$ cat config.mk
export PLATFORM = ihp-sg13g2
export DESIGN_NAME = pwm_from_count
export DESIGN_NICKNAME = d
export VERILOG_FILES = /design/src/rtl/pwm_from_count.sv
export SDC_FILE = /design/constraint.sdc
export NUM_CORES = 1
export LEC_CHECK = 0
export CAP_MARGIN = 20
export CORE_AREA = 20 20 83 86
export CTS_BUF_LIST = sg13g2_buf_4
export CTS_CLUSTER_DIAMETER = 30
export DETAILED_ROUTE_END_ITERATION = 8
export DIE_AREA = 0 0 103 106
export DONT_BUFFER_PORTS = 1
export REMOVE_ABC_BUFFERS = 1
export SYNTH_ARGS = -nofsm -noshare
export SYNTH_HDL_FRONTEND = slang
export SYNTH_SLANG_ARGS = --single-unit
$ cat constraint.sdc
create_clock -name clk -period 1 [get_ports clk]
set_clock_uncertainty 0.2 [all_clocks]
set_input_delay 0.05 -clock clk [delete_from_list [all_inputs] [get_ports clk]]
set_output_delay 0.05 -clock clk [all_outputs]
set_load 0.01 [all_outputs]
$ cat src/rtl/pwm_from_count.sv
// PWM generator driven by an upstream free-running counter, with boundary-aligned
// duty updates (load/busy handshake) and a sticky count-sequence error monitor.
module pwm_from_count #(
  parameter int unsigned WIDTH      = 4,
  parameter int unsigned RESET_DUTY = 0
) (
  input  logic             clk,
  input  logic             rst,
  input  logic [WIDTH-1:0] count,
  input  logic [WIDTH-1:0] duty,
  input  logic             duty_load,
  input  logic             err_clr,
  output logic             pwm_out,
  output logic             period_start,
  output logic             duty_busy,
  output logic             seq_err
);

  localparam logic [WIDTH-1:0] RST_DUTY = WIDTH'(RESET_DUTY);

  logic [WIDTH-1:0] active_q, active_d;
  logic [WIDTH-1:0] pend_q, pend_d;
  logic             pend_vld_q, pend_vld_d;
  logic [WIDTH-1:0] prev_q;
  logic             prev_vld_q;
  logic             pwm_q, pwm_d;
  logic             ps_q, ps_d;
  logic             err_q, err_d;

  logic             boundary;
  logic             take_pend;
  logic             illegal;
  logic [WIDTH-1:0] prev_inc;
  logic [WIDTH-1:0] eff;

  // A held zero is not a new period; the first zero after reset is.
  assign boundary  = (count == '0) && (!prev_vld_q || (prev_q != '0));
  assign take_pend = boundary && pend_vld_q;
  assign prev_inc  = prev_q + WIDTH'(1);
  assign illegal   = prev_vld_q && !((count == prev_q) || (count == prev_inc) || (count == '0));
  assign eff       = take_pend ? pend_q : active_q;

  always_comb begin
    active_d   = active_q;
    pend_d     = pend_q;
    pend_vld_d = pend_vld_q;
    if (take_pend) begin
      active_d = pend_q;
    end
    // A load coinciding with the boundary queues for the following period.
    if (duty_load) begin
      pend_d     = duty;
      pend_vld_d = 1'b1;
    end else if (take_pend) begin
      pend_vld_d = 1'b0;
    end
    pwm_d = (count < eff);
    ps_d  = boundary;
    if (illegal) begin
      err_d = 1'b1;
    end else if (err_clr) begin
      err_d = 1'b0;
    end else begin
      err_d = err_q;
    end
  end

  always_ff @(posedge clk or posedge rst) begin
    if (rst) begin
      active_q   <= RST_DUTY;
      pend_q     <= '0;
      pend_vld_q <= 1'b0;
      prev_q     <= '0;
      prev_vld_q <= 1'b0;
      pwm_q      <= 1'b0;
      ps_q       <= 1'b0;
      err_q      <= 1'b0;
    end else begin
      active_q   <= active_d;
      pend_q     <= pend_d;
      pend_vld_q <= pend_vld_d;
      prev_q     <= count;
      prev_vld_q <= 1'b1;
      pwm_q      <= pwm_d;
      ps_q       <= ps_d;
      err_q      <= err_d;
    end
  end

  assign pwm_out      = pwm_q;
  assign period_start = ps_q;
  assign duty_busy    = pend_vld_q;
  assign seq_err      = err_q;

endmodule
# --- Yosys cells after proc, flatten, opt, wreduce, memory -nomap -nowiden ---
# Index checks and enable logic that the tools add are counted.
totals:
  input_bits: 12
  wordCells: 29
  out_inout_bits: 4
  reg_bits: 17
classes:
  mux: 5
  n_lt_le_gt_ge: 1
  n_addsub: 1
  n_eq_ne: 2
  n_reduce_logical: 12
ops:
  columns: ["operator", "count"]
  rows:
  - ["equality test 4 bit", 2]
  - ["adder 4 x 1 -> 4 bit, second input constant", 1]
  - ["zero test 4 bit", 1]
  - ["less-than comparator 4 bit", 1]
  - ["two-way mux 1 bit", 4]
  - ["two-way mux 4 bit", 1]
  - ["nonzero test 2 bit", 2]
  - ["nonzero test 4 bit", 1]
  - ["logical AND 1 bit", 3]
  - ["logical OR 1 bit", 3]
  - ["zero test 1 bit", 2]

# --- Logic depth before layout (Yosys ltp) ---
# Gate-level depths: netlist of run 1.
logic_depth:
  depth_word: 7
  ltp_mapped: 6
  ltp_nobuf: 6

# --- Worst setup path before layout of run 1 ---
# No wires, ideal clock.
synth_timing:
  path_kind: "register to register"
  from: "register prev_q[1]"
  to: "register pwm_q, in the netlist pwm_out"
  t_arrival_ns: 0.804
  path_stages_with_launch: 7
  period_less_slack_ns: 1.131
  slack_ns: -0.131
  n_path_buf: 0
  setup_ns: 0.127
  required_ns: 0.673
  cell_sequence: "dfrbpq_1 -> nand2b_1 -> nor4_2 -> nor2_2 -> mux2_2 -> o21ai_1 -> a22oi_1"
synth_via:
  elab_chain_len: 6
synth_lines:
  columns: ["item", "line_no", "source"]
  rows:
  - ["start: declaration", "24", "logic [WIDTH-1:0] prev_q;"]
  - ["start signal: assignment", "82", "prev_q <= count;"]
  - ["nonzero test 4 bit", "37", "assign boundary = (count == '0) && (!prev_vld_q || (prev_q != '0));"]
  - ["logical OR 1 bit", "37", null]
  - ["logical AND 1 bit", "37", null]
  - ["logical AND 1 bit", "38", "assign take_pend = boundary && pend_vld_q;"]
  - ["two-way mux 4 bit", "41", "assign eff = take_pend ? pend_q : active_q;"]
  - ["less-than comparator 4 bit", "57", "pwm_d = (count < eff);"]
  - ["net pwm_d", "26", "logic pwm_q, pwm_d;"]
  - ["end signal: assignment", "84", "pwm_q <= pwm_d;"]
  - ["end: declaration", "26", null]
# The timed path passes the listed nets, and every way through them passes these cells.
# A chain may end at the register's enable or synchronous reset.

# --- Worst setup path after layout of run 1 ---
# Same ends and word-level chain as after synthesis.

==> impl_summary.md, run 1 <==
Layout
In the final design database the tool counted 114 nets. The share of cells above drive strength 1 is 0.194. The signed area change from the synthesized netlist to the final layout is 32.6%. The number of diodes is 0. In the layout the commonest cells are sg13g2_dfrbpq_1 (16), sg13g2_buf_1 (14), sg13g2_dlygate4sd3_1 (13). The library cell used most frequently in the layout, excluding fill and tap cells, is sg13g2_dfrbpq_1.

Logic synthesis
For this run, the register share of the synthesized area comes to 0.604. In the post-synthesis netlist, the biggest area contributors are sg13g2_dfrbpq_1 (60%), sg13g2_mux2_2 (7.2%), sg13g2_mux2_1 (6.6%). The count of mapped cells out of synthesis is 65. A synthesized cell averages 21.2 um2.

The netlist area before placement is 1380 um2. The leading area contributor after synthesis is sg13g2_dfrbpq_1. The netlist uses 20 different library cells. Of the post-synthesis cell area, the dominant cell type holds 0.604. The synthesis warning total is 1. After synthesis the netlist holds a flip-flop and latch count of 17.

Critical path
The data arrival time at the worst-slack endpoint is 1.00 ns. In this run the worst path has a maximum fanout of 4. For the worst setup path, the data required time is 0.86 ns. The class of the most critical setup path is reg2reg. The critical path contains buffers and inverters numbering 0 combined. The signal on the critical path passes through nand2b_1 -> nor4_2 -> nor2_2 -> mux2_2 -> o21ai_1 -> a22oi_1. STA classifies the critical path endpoint as a flop.

The worst setup path is launched from a flop. In this design, the largest share of critical-path delay is due to simple AND/OR/NAND/NOR gates. The depth of the most critical reg-to-reg path is 6. The library cell contributing the largest single delay on the critical path is sg13g2_dfrbpq_1. For this run, the slowest stage of the critical path takes 0.18 ns. The total stage count of the critical path is 6.

Worst hold path
In this run the worst hold path is classified as in2reg. The worst hold path stage count is 4.

Global route
Entering global routing, the biggest net connects 9 pins. The number of antenna violations at the first check in global routing is 0. In the global route stage, Metal4 resource usage came out at 0. The number of global-route vias before repair is 578.

The first global-routing pass estimated 3.66 mm of wire. For this run, the total global-route usage over all layers was measured as 0.0332. For this run the aggregate overflow at the end of global routing stands at 0. The layer with the highest usage after global routing is Metal2.

The Metal2 demand-to-capacity share in global routing is 0.0791. In the global route stage, Metal3 resource usage came out at 0.0569.

Detailed routing
The count of nets left with antenna violations once routing finished came out at 0. The number of design-rule violations left by the first detailed-router iteration is 33. The post-detailed-route wirelength per cell is 23.4 um. The detailed-routing iteration count for the pre-antenna-repair pass is 4. The number of design rule violations left after detail routing is 0. Summed over all layers, the routed wires come to 2.42 mm. The overall via count from detail_route is 558.

The detailed-route vias per instance is 5.42.

Power and ir drop
For this design the static power due to leakage is 0.133 uW. The worst supply voltage drop on vdd is 7.60 mV. The power per standard cell area is 865 nW/um2. The total chip power is 1580 uW.

STA
The max-fanout violation count is 0. The post-layout minimum cycle time is 1.14 ns. The final hold violation count is 2. Dividing the final minimum period by the clock period gives 1.14. Setup repair after global routing could not meet its margin everywhere. The minimum hold slack is -0.0221 ns.

The max-slew violation total from the final report came to 0. The worst pin sits at a relative slew slack of 0.934. The peak clock frequency supported by timing is 0.876 GHz. The number of setup violations in the final report is 5. The slew at the pin with the worst max-slew slack is 0.166 ns. The final critical-path setup slack is -0.141 ns.

CTS
The clock latency reported for the late side of the worst-skew pair is 0.19 ns. Clock tree synthesis selected as its root buffer the cell sg13g2_buf_4. The clock tree synthesis step divided the H-tree into 2 levels. The number of buffers between clock root and the deepest sink is 2. TritonCTS built the clock tree. The number of buffers created by CTS is 5.

The clock slew at the register clock pins of the worst setup and hold paths is 0.04 ns. Clock tree synthesis found a total of 17 sinks.

Floorplanning
The floorplan step defined a die boundary enclosing 10,900 um2. The die is 106 um tall. The count of boundary I/O pins is 16. The area of the core is 3770 um2. The initial core utilization is 0.365. The number of tap cells inserted is 0. The die is 103 um wide. The number of core rows is 16.

Placement
The HPWL after detailed placement is 1.77 mm. The final weighted congestion in routability-driven placement is 0.505. Before CTS, the worst setup slack after placement is -0.128 ns. The count of input and output buffers is 0.

Run
Max-cap violations in this run came to 0.

Status
The flow ran to the end, but the final reports show violations. The final reports fail on hold timing, setup timing.
[cells by family (layout without fill, tap and decap cells)]
logic type | count (synthesis) | after routing | synth area share
AOI/OAI and AO/OA | 9 | 9 | 0.0618
muxes | 10 | 10 | 0.138
and+or+nand+nor | 18 | 18 | 0.138
other | 1 | 1 | 0.00526
DFF | 17 | 17 | 0.604
buffers and inverters | 8 | 46 | 0.0316
xor gates and xnor gates | 2 | 2 | 0.0211
[registers in the layout, indices dropped and copies added, names as in the netlist]
signal,cells
duty_busy,1
seq_err,1
pwm_out,1
period_start,1
active_q,4
pend_q,4
prev_vld_q,1
prev_q,4
[worst register-to-register path, stage delays in order (launching register included)]
cell and delay, ns:
sg13g2_dfrbpq_1 0.18, sg13g2_nand2b_1 0.09, sg13g2_nor4_2 0.13, sg13g2_nor2_2 0.10, sg13g2_mux2_2 0.17, sg13g2_o21ai_1 0.09, sg13g2_a22oi_1 0.07
[metal layers]
metal   vias to the layer above  routed length, um
Metal1                      309                  -
Metal2                      240               1170
Metal3                        9               1230
Metal4                        0                 14
Metal5                        -                  0
[per-stage QoR]
step	TNS (ns)	utilization	hold WS, ns	cell area, um2	instances
6_report	-0.382	0.485	-0.0221	1830	103
5_1_grt	-0.584	0.485	0.00267	1830	103
4_1_cts	-0.376	0.454	-0.314	1710	96
3_5_place_dp	-0.336	0.395	-0.116	1490	80
3_3_place_gp	-0.288	0.395	-0.116	1490	80
2_1_floorplan	-0.145	-	-0.118	1380	65
[worst paths after layout]
| kind | startpoint | end | slack, ns |
|---|---|---|---|
| setup / recovery | prev_q[1]$_DFF_PP0_ | pwm_out$_DFF_PP0_ | -0.14 |
| hold / removal | count[1] | seq_err$_DFFE_PP0P_ | -0.02 |
| setup reg to reg | prev_q[1]$_DFF_PP0_ | pwm_out$_DFF_PP0_ | -0.14 |
| hold reg to reg | pend_q[3]$_DFFE_PP0P_ | pend_q[3]$_DFFE_PP0P_ | 0.14 |
| max in group asynchronous | rst | prev_q[1]$_DFF_PP0_ | 0.11 |
| min in group asynchronous | rst | pend_q[1]$_DFFE_PP0P_ | 0.26 |
[area by class of cell]
cell class	count	area, um2
clock buffer	5	72.6
clock inverter	3	16.3
fill	216	1950
tie	1	7.26
inverter	8	43.5
multi-input combinational	39	513
sequential	17	835
timing repair buffer	30	341
[cell usage after synthesis]
cell type and instances:
sg13g2_a21oi_1 3, sg13g2_a22oi_1 2, sg13g2_dfrbpq_1 17, sg13g2_inv_1 8, sg13g2_mux2_1 5, sg13g2_mux2_2 5, sg13g2_nand2_1 1, sg13g2_nand2b_1 2
sg13g2_nand3_1 1, sg13g2_nand3b_1 1, sg13g2_nand4_1 1, sg13g2_nor2_1 3, sg13g2_nor2_2 1, sg13g2_nor2b_1 4, sg13g2_nor3_1 1, sg13g2_nor4_1 1
sg13g2_nor4_2 2, sg13g2_o21ai_1 4, sg13g2_tiehi 1, sg13g2_xor2_1 2
[what timing repair did]
item / in CTS / in global routing
setup buffers: 0 / 3
hold buffers: 8 / 5
pin swaps: 4 / 2
endpoints found under the setup margin: 5 / 7
hold endpoints to repair: 16 / 6
resized for setup: 2 / 4
[power breakdown]
group          switching, uW  internal, uW
Combinational           67.2           114
Sequential              32.5          1010
Clock                    167           193
Note: power is estimated with default switching activity, not from simulation.
==> run 2, diff against run 1 <==
--- a/config.mk
+++ b/config.mk
@@ -7,7 +7,6 @@
 export LEC_CHECK = 0
 export CAP_MARGIN = 20
 export CORE_AREA = 20 20 83 86
-export CTS_BUF_LIST = sg13g2_buf_4
 export CTS_CLUSTER_DIAMETER = 30
 export DETAILED_ROUTE_END_ITERATION = 8
 export DIE_AREA = 0 0 103 106
==> constraint.sdc (replaced) <==
create_clock -name clk -period 1 [get_ports clk]
set_clock_uncertainty 0.2 [all_clocks]
set_input_delay 0.3 -clock clk [delete_from_list [all_inputs] [get_ports clk]]
set_output_delay 0.3 -clock clk [all_outputs]
set_load 0.01 [all_outputs]
==> impl_summary.md, run 2 (synthesized netlist as in run 1, its figures left out) <==
Critical path
The data arrival time at the worst-slack endpoint is 1.09 ns (+0.09 ns). The largest fanout on the critical path is 4 (unchanged). The setup slack of the worst register-to-register path was -0.22 ns (-0.08 ns). The worst register-to-register path begins at prev_q[1]$_DFF_PP0_. STA classifies the critical path endpoint as a flop. The class of the most critical setup path is reg2reg.

The depth of the most critical reg-to-reg path was 6 (unchanged). The required arrival time at the worst endpoint is 0.87 ns (about the same). The category of the worst setup path launch point is a flop. In this run the critical register-to-register path is captured at pwm_out$_DFF_PP0_.

CTS
The number of buffers created by CTS is 5 (unchanged). The CTS tree is built. The number of buffers between clock root and the deepest sink is 2 (unchanged). The clock slew at the register clock pins of the worst setup and hold paths came to 0.06 ns (+0.02 ns). The clock root buffer master is sg13g2_buf_2.

The clock latency reported for the late side of the worst-skew pair is 0.19 ns (about the same). The depth of the CTS H-tree is 2 (unchanged). The number of sinks handled by clock tree synthesis was 17 (unchanged).

Detailed routing
The final routed wirelength across all metal layers is 2.47 mm (+2.4%). The detailed-route vias per instance was 5.58 (+3.1%). The post-detailed-route wirelength per cell is 25.8 um (+9.9%). The detailed-routing iteration count for the pre-antenna-repair pass came to 2 (-2). The number of design-rule violations left by the first detailed-router iteration is 21 (-36%). The remaining antenna violation count is 0 (unchanged).

The overall via count from detail_route is 536 (-3.9%). The number of design rule violations left after detail routing is 0 (unchanged).

Layout
The summed area of non-filler cells in the final layout is 1680 um2 (-7.9%). In the layout the commonest cells are sg13g2_dfrbpq_1 (14), sg13g2_buf_1 (14), sg13g2_inv_1 (11). The area growth from synthesis to layout is 22.1%.

The number of filler cells placed in the layout was 235 (+8.8%). The number of diodes is 0 (unchanged). The footprint of the multi-input gates is 499 um2 (-2.8%). The share of cells above drive strength 1 was 0.219 (+0.0246). The storage element area is 838 um2 (+0.43%). The post-layout net count is 107 (-6.1%).

The largest registers in the layout are active_q (4), pend_q (4), prev_q (4).

Floorplanning
The initial core utilization is 0.365 (unchanged). The die height was 106 um (unchanged). The width of the die is 103 um (unchanged). The number of tap cells inserted was 0 (unchanged). The area of the die is 10,900 um2 (unchanged). The area of the core was 3770 um2 (unchanged). The number of core rows is 16 (unchanged).

The count of boundary I/O pins is 16 (unchanged).

Power and ir drop
The proportion of total power due to net switching is 0.176 (+0.00763). The net switching component of the power was 260 uW (-2.4%). The internal power consumption came to 1220 uW (-7.4%).

The part of the power in the clock network is 0.180 (-0.047). The sequential group share of total power is 0.705 (+0.047). The worst supply voltage drop on vdd was 4.06 mV (-47%). The leakage power of the design came to 0.138 uW (+3.3%). The power per standard cell area is 878 nW/um2 (+1.5%).

The combinational cell fraction of total power is 0.114 (about the same). The total chip power came to 1480 uW (-6.6%).

Worst hold path
The worst min-delay path startpoint is duty[2]. The worst hold path terminates at pend_q[2]$_DFFE_PP0P_. The worst hold path stage count is 1 (-3). The type of the tightest min-delay check is in2reg.

Global route
The number of antenna violations at the first check in global routing came to 0 (unchanged). The overall routing resource usage is 0.0341 (+0.000867). The number of global-route vias before repair is 566 (-2.1%).

The first-pass GRT wire length came to 3.78 mm (+3.4%). The largest net degree at the start of global routing was 9 (unchanged). The overflow left after global routing is 0 (unchanged).

Run
The count of maximum capacitance violations came to 0 (unchanged).

STA
The final critical-path setup slack is -0.223 ns (-0.0823 ns). The max-fanout violation count is 0 (unchanged). The peak clock frequency supported by timing is 0.817 GHz (-6.7%).

Setup repair after global routing could not meet its margin everywhere. The slew at the pin with the worst max-slew slack is 0.166 ns (-0.000169 ns). The final hold violation count is 0 (-2).

The number of setup violations in the final report is 7 (+2). The post-layout minimum cycle time came to 1.22 ns (+0.0823 ns). The max-slew violation total from the final report is 0 (unchanged). The relative max-transition margin was 0.934 (about the same). The final cycle utilization of the critical path is 1.22 (+0.0823).

Status
The final reports fail on setup timing. The run finished, with violations left.

Placement
The final weighted congestion in routability-driven placement is 0.505 (unchanged). The area after detailed placement was 1500 um2 (+0.61%). The HPWL after detailed placement is 1.71 mm (-3.3%). The count of input and output buffers is 0 (unchanged).
-- run 2: cell count changes in the layout (fill, tap and decap cells not counted) --
cell,change
sg13g2_buf_4,-5
sg13g2_nor4_1,+1
sg13g2_dfrbpq_1,-2
sg13g2_nor4_2,-1
sg13g2_buf_8,+1
sg13g2_dfrbpq_2,+2
sg13g2_dlygate4sd3_1,-8
sg13g2_buf_2,+5
sg13g2_nor2b_1,+1
sg13g2_nor2b_2,-1
-- run 2: worst max-delay path, cell delays in order (launching register included) --
cell and delay [ns]:
sg13g2_dfrbpq_2 0.19, sg13g2_nand2b_1 0.11, sg13g2_nor4_2 0.15, sg13g2_nor2_2 0.11
sg13g2_mux2_2 0.17, sg13g2_o21ai_1 0.10, sg13g2_a22oi_1 0.07
-- run 2: power groups by stage --
stage	sequential, uW	clock (uW)	combinational [uW]
after floorplan	1040	0	108
after CTS	1040	272	163
after global placement	1050	0	140
final	1040	267	169
after detailed placement	1050	0	144
after global routing	1050	296	183
-- run 2: worst max path at each step --
stage                                   start                 to  depth (start not counted)
final                     prev_q[1]$_DFF_PP0_  pwm_out$_DFF_PP0_                          6
after global routing      prev_q[1]$_DFF_PP0_  pwm_out$_DFF_PP0_                          6
after CTS                 prev_q[1]$_DFF_PP0_  pwm_out$_DFF_PP0_                          6
after detailed placement             count[3]  pwm_out$_DFF_PP0_                          6
after global placement               count[3]  pwm_out$_DFF_PP0_                          6
after floorplan                      count[3]  pwm_out$_DFF_PP0_                          6
-- run 2: repair_timing --
item | CTS | global route
gates resized for setup | 4 | 4
endpoints found under the hold margin | 5 | 1
cloned | 0 | 0
hold buffers | 4 | 1
setup buffers | 7 | 2
pin swaps | 5 | 2
setup endpoints to repair | 7 | 9
-- run 2: area by class of cell --
class / instances / area share
multi-input cells: 39 / 0.296
repair buffers: 23 / 0.139
clock buffers: 5 / 0.0269
inverters: 8 / 0.0259
tie cells: 1 / 0.00431
flip-flops and latches: 17 / 0.498
clock inverters: 3 / 0.00970
-- run 2: layer usage --
metal   wire length (um)  GRT usage
Metal2              1210     0.0763
Metal3              1270     0.0619
Metal4                 0          0
Metal5                 0          0
-- run 2: per-stage QoR --
| step | hold slack (ns) | worst slack (ns) | util | cells | TNS, ns |
|---|---|---|---|---|---|
| floorplan | 0.0821 | -0.335 | - | 65 | -1.19 |
| finish | 0.0325 | -0.223 | 0.446 | 96 | -0.870 |
| global route | 0.0128 | -0.280 | 0.446 | 96 | -1.22 |
| detailed placement | 0.118 | -0.349 | 0.397 | 81 | -1.63 |
| CTS | 0.00680 | -0.171 | 0.443 | 98 | -0.872 |
| global placement | 0.115 | -0.320 | 0.397 | 81 | -1.54 |
==> run 3, diff against run 2 <==
--- a/config.mk
+++ b/config.mk
@@ -12,6 +12,7 @@
 export DIE_AREA = 0 0 103 106
 export DONT_BUFFER_PORTS = 1
 export REMOVE_ABC_BUFFERS = 1
+export SETUP_SLACK_MARGIN = 0.02
 export SYNTH_ARGS = -nofsm -noshare
 export SYNTH_HDL_FRONTEND = slang
 export SYNTH_SLANG_ARGS = --single-unit
==> impl_summary.md, run 3 (synthesized netlist as in run 1, its figures left out) <==
Global route
The number of global-route vias before repair is 565 (-0.18%). The number of antenna violations at the first check in global routing is 0 (unchanged). The first-pass GRT wire length is 3.78 mm (unchanged). The overall routing resource usage was 0.0341 (unchanged).

The overflow left after global routing came to 0 (unchanged). The largest net degree at the start of global routing is 9 (unchanged).

Critical path
The launching instance or port of the critical path is prev_q[1]$_DFF_PP0_. The category of the worst setup path launch point is a flop. The capturing point of the worst reg2reg path is pwm_out$_DFF_PP0_.

The endpoint of the most critical setup path is pwm_out$_DFF_PP0_. The required arrival time at the worst endpoint is 0.87 ns (about the same). The setup slack of the worst register-to-register path came to -0.23 ns (about the same).

The largest fanout on the critical path is 4 (unchanged). The data arrival time at the worst-slack endpoint was 1.10 ns (about the same). In this run the critical register-to-register path is launched from prev_q[1]$_DFF_PP0_. The category of the worst setup path capture point is a flop.

The depth of the most critical reg-to-reg path is 6 (unchanged). The class of the most critical setup path is reg2reg.

Floorplanning
The number of tap cells inserted is 0 (unchanged). The area of the core is 3770 um2 (unchanged). The die height is 106 um (unchanged). The area of the die is 10,900 um2 (unchanged). The number of core rows came to 16 (unchanged). The count of boundary I/O pins is 16 (unchanged). The width of the die came to 103 um (unchanged). The initial core utilization is 0.365 (unchanged).

Layout
The summed area of non-filler cells in the final layout is 1680 um2 (unchanged). The post-layout net count is 107 (unchanged). The number of filler cells placed in the layout came to 235 (unchanged).

The storage element area is 838 um2 (unchanged). The footprint of the multi-input gates is 499 um2 (unchanged). The share of cells above drive strength 1 is 0.219 (unchanged). The top cell types in the final layout, fill and taps aside, are sg13g2_dfrbpq_1 (14), sg13g2_buf_1 (14), sg13g2_inv_1 (11). The utilization after layout is 0.446 (unchanged). The largest registers in the layout are active_q (4), pend_q (4), prev_q (4). The signed area change from the synthesized netlist to the final layout was 22.1% (unchanged). The number of diodes came to 0 (unchanged).

CTS
The clock root buffer master is sg13g2_buf_2. The number of buffers created by CTS is 5 (unchanged). The depth of the CTS H-tree is 2 (unchanged). The number of buffers between clock root and the deepest sink came to 2 (unchanged). The number of sinks handled by clock tree synthesis is 17 (unchanged).

TritonCTS built the clock tree. The clock latency reported for the late side of the worst-skew pair is 0.19 ns (about the same). The clock slew at the register clock pins of the worst setup and hold paths came to 0.06 ns (about the same).

Detailed routing
The post-detailed-route wirelength per cell is 25.9 um (+0.40%). The detailed-routing iteration count for the pre-antenna-repair pass is 2 (unchanged). The length of routed Metal4 wiring came to 0 um (unchanged). The detailed-route vias per instance is 5.55 (-0.56%). The number of design rule violations left after detail routing is 0 (unchanged).

The total length of routed Metal3 wires is 1.26 mm (-0.24%). The overall via count from detail_route is 533 (-0.56%). The sum of routed wire segments on Metal2 is 1.22 mm (+1.2%). The remaining antenna violation count is 0 (unchanged). The number of design-rule violations left by the first detailed-router iteration is 20 (-4.8%). The final routed wirelength across all metal layers came to 2.48 mm (+0.40%).

Placement
The area after detailed placement came to 1500 um2 (unchanged). The worst slack at placement is -0.349 ns (unchanged). The count of input and output buffers was 0 (unchanged). The final weighted congestion in routability-driven placement is 0.505 (unchanged). The HPWL after detailed placement was 1.71 mm (unchanged).

Worst hold path
The tightest min-delay check is of the in2reg type.

Status
The flow ran to the end, but the final reports show violations. The final reports fail on setup timing.

STA
Setup repair after global routing could not meet its margin everywhere. The max-slew violation total from the final report was 0 (unchanged). The post-layout minimum cycle time came to 1.23 ns (+0.00711 ns). The final hold violation count is 0 (unchanged). The max-fanout violation count was 0 (unchanged).

The final cycle utilization of the critical path was 1.23 (+0.00711). The number of setup violations in the final report was 7 (unchanged). The slew at the pin with the worst max-slew slack is 0.166 ns (+0.000673 ns). The relative max-transition margin was 0.934 (about the same). The peak clock frequency supported by timing is 0.813 GHz (-0.58%). The final critical-path setup slack came to -0.230 ns (-0.00711 ns).

Power and ir drop
The power per standard cell area is 877 nW/um2 (about the same). The total chip power came to 1480 uW (about the same). The leakage power of the design is 0.138 uW (unchanged). The worst supply voltage drop on vdd is 4.06 mV (about the same).

Run
The count of maximum capacitance violations came to 0 (unchanged).
## run 3: cell counts in the layout (fill, tap and decap cells not counted)
Identical to the previous run, type by type.
## run 3: what timing repair did
action	in CTS	in global routing
hold endpoints to repair	5	1
hold buffers	4	1
setup buffers	7	2
gates resized for setup	6	2
endpoints found under the setup margin	7	9
pin swaps	5	2
## run 3: per-stage QoR
stage / setup TNS (ns) / hold slack, ns / instances
2_1_floorplan: -1.19 / 0.0821 / 65
3_3_place_gp: -1.54 / 0.115 / 81
3_5_place_dp: -1.63 / 0.118 / 81
4_1_cts: -0.872 / 0.00669 / 98
5_1_grt: -1.25 / 0.0128 / 96
6_report: -0.925 / 0.0326 / 96
## run 3: how the worst min path moves through the flow
| stage | startpoint | end | slack (ns) | cells past startpoint |
|---|---|---|---|---|
| floorplan | prev_vld_q$_DFF_PP0_ | seq_err$_DFFE_PP0P_ | 0.08 | 2 |
| global placement | pend_q[3]$_DFFE_PP0P_ | pend_q[3]$_DFFE_PP0P_ | 0.11 | 1 |
| detailed placement | pend_q[2]$_DFFE_PP0P_ | pend_q[2]$_DFFE_PP0P_ | 0.12 | 1 |
| CTS | duty_load | duty_busy$_DFFE_PP0P_ | 0.007 | 2 |
| global route | duty[0] | pend_q[0]$_DFFE_PP0P_ | 0.01 | 1 |
| finish | duty[2] | pend_q[2]$_DFFE_PP0P_ | 0.03 | 1 |
## run 3: worst max-delay path, cell delays in order (launching register included)
cell and delay [ns]:
sg13g2_dfrbpq_2 0.19, sg13g2_nand2b_1 0.11, sg13g2_nor4_2 0.15, sg13g2_nor2_2 0.11, sg13g2_mux2_2 0.17, sg13g2_o21ai_1 0.10, sg13g2_a22oi_1 0.07
## run 3: where the power goes
group	switching, uW	total, uW	internal, uW
sequential	35.3	1040	1010
clock	157	265	108
combinational	66.5	169	102
## run 3: cell type report
cell class                      instances  share of cell area
Inverter                                8              0.0259
Tie cell                                1             0.00431
Sequential cell                        17               0.498
Multi-Input combinational cell         39               0.296
Timing Repair Buffer                   23               0.139
Clock buffer                            5              0.0269
Clock inverter                          3             0.00970
## run 3: layer usage
layer | vias up | track usage | share of wire
Metal3 | 2 | 0.0619 | 0.51
Metal5 | - | 0 | 0
Metal1 | 294 | - | -
Metal2 | 237 | 0.0763 | 0.49
Metal4 | 0 | 0 | 0
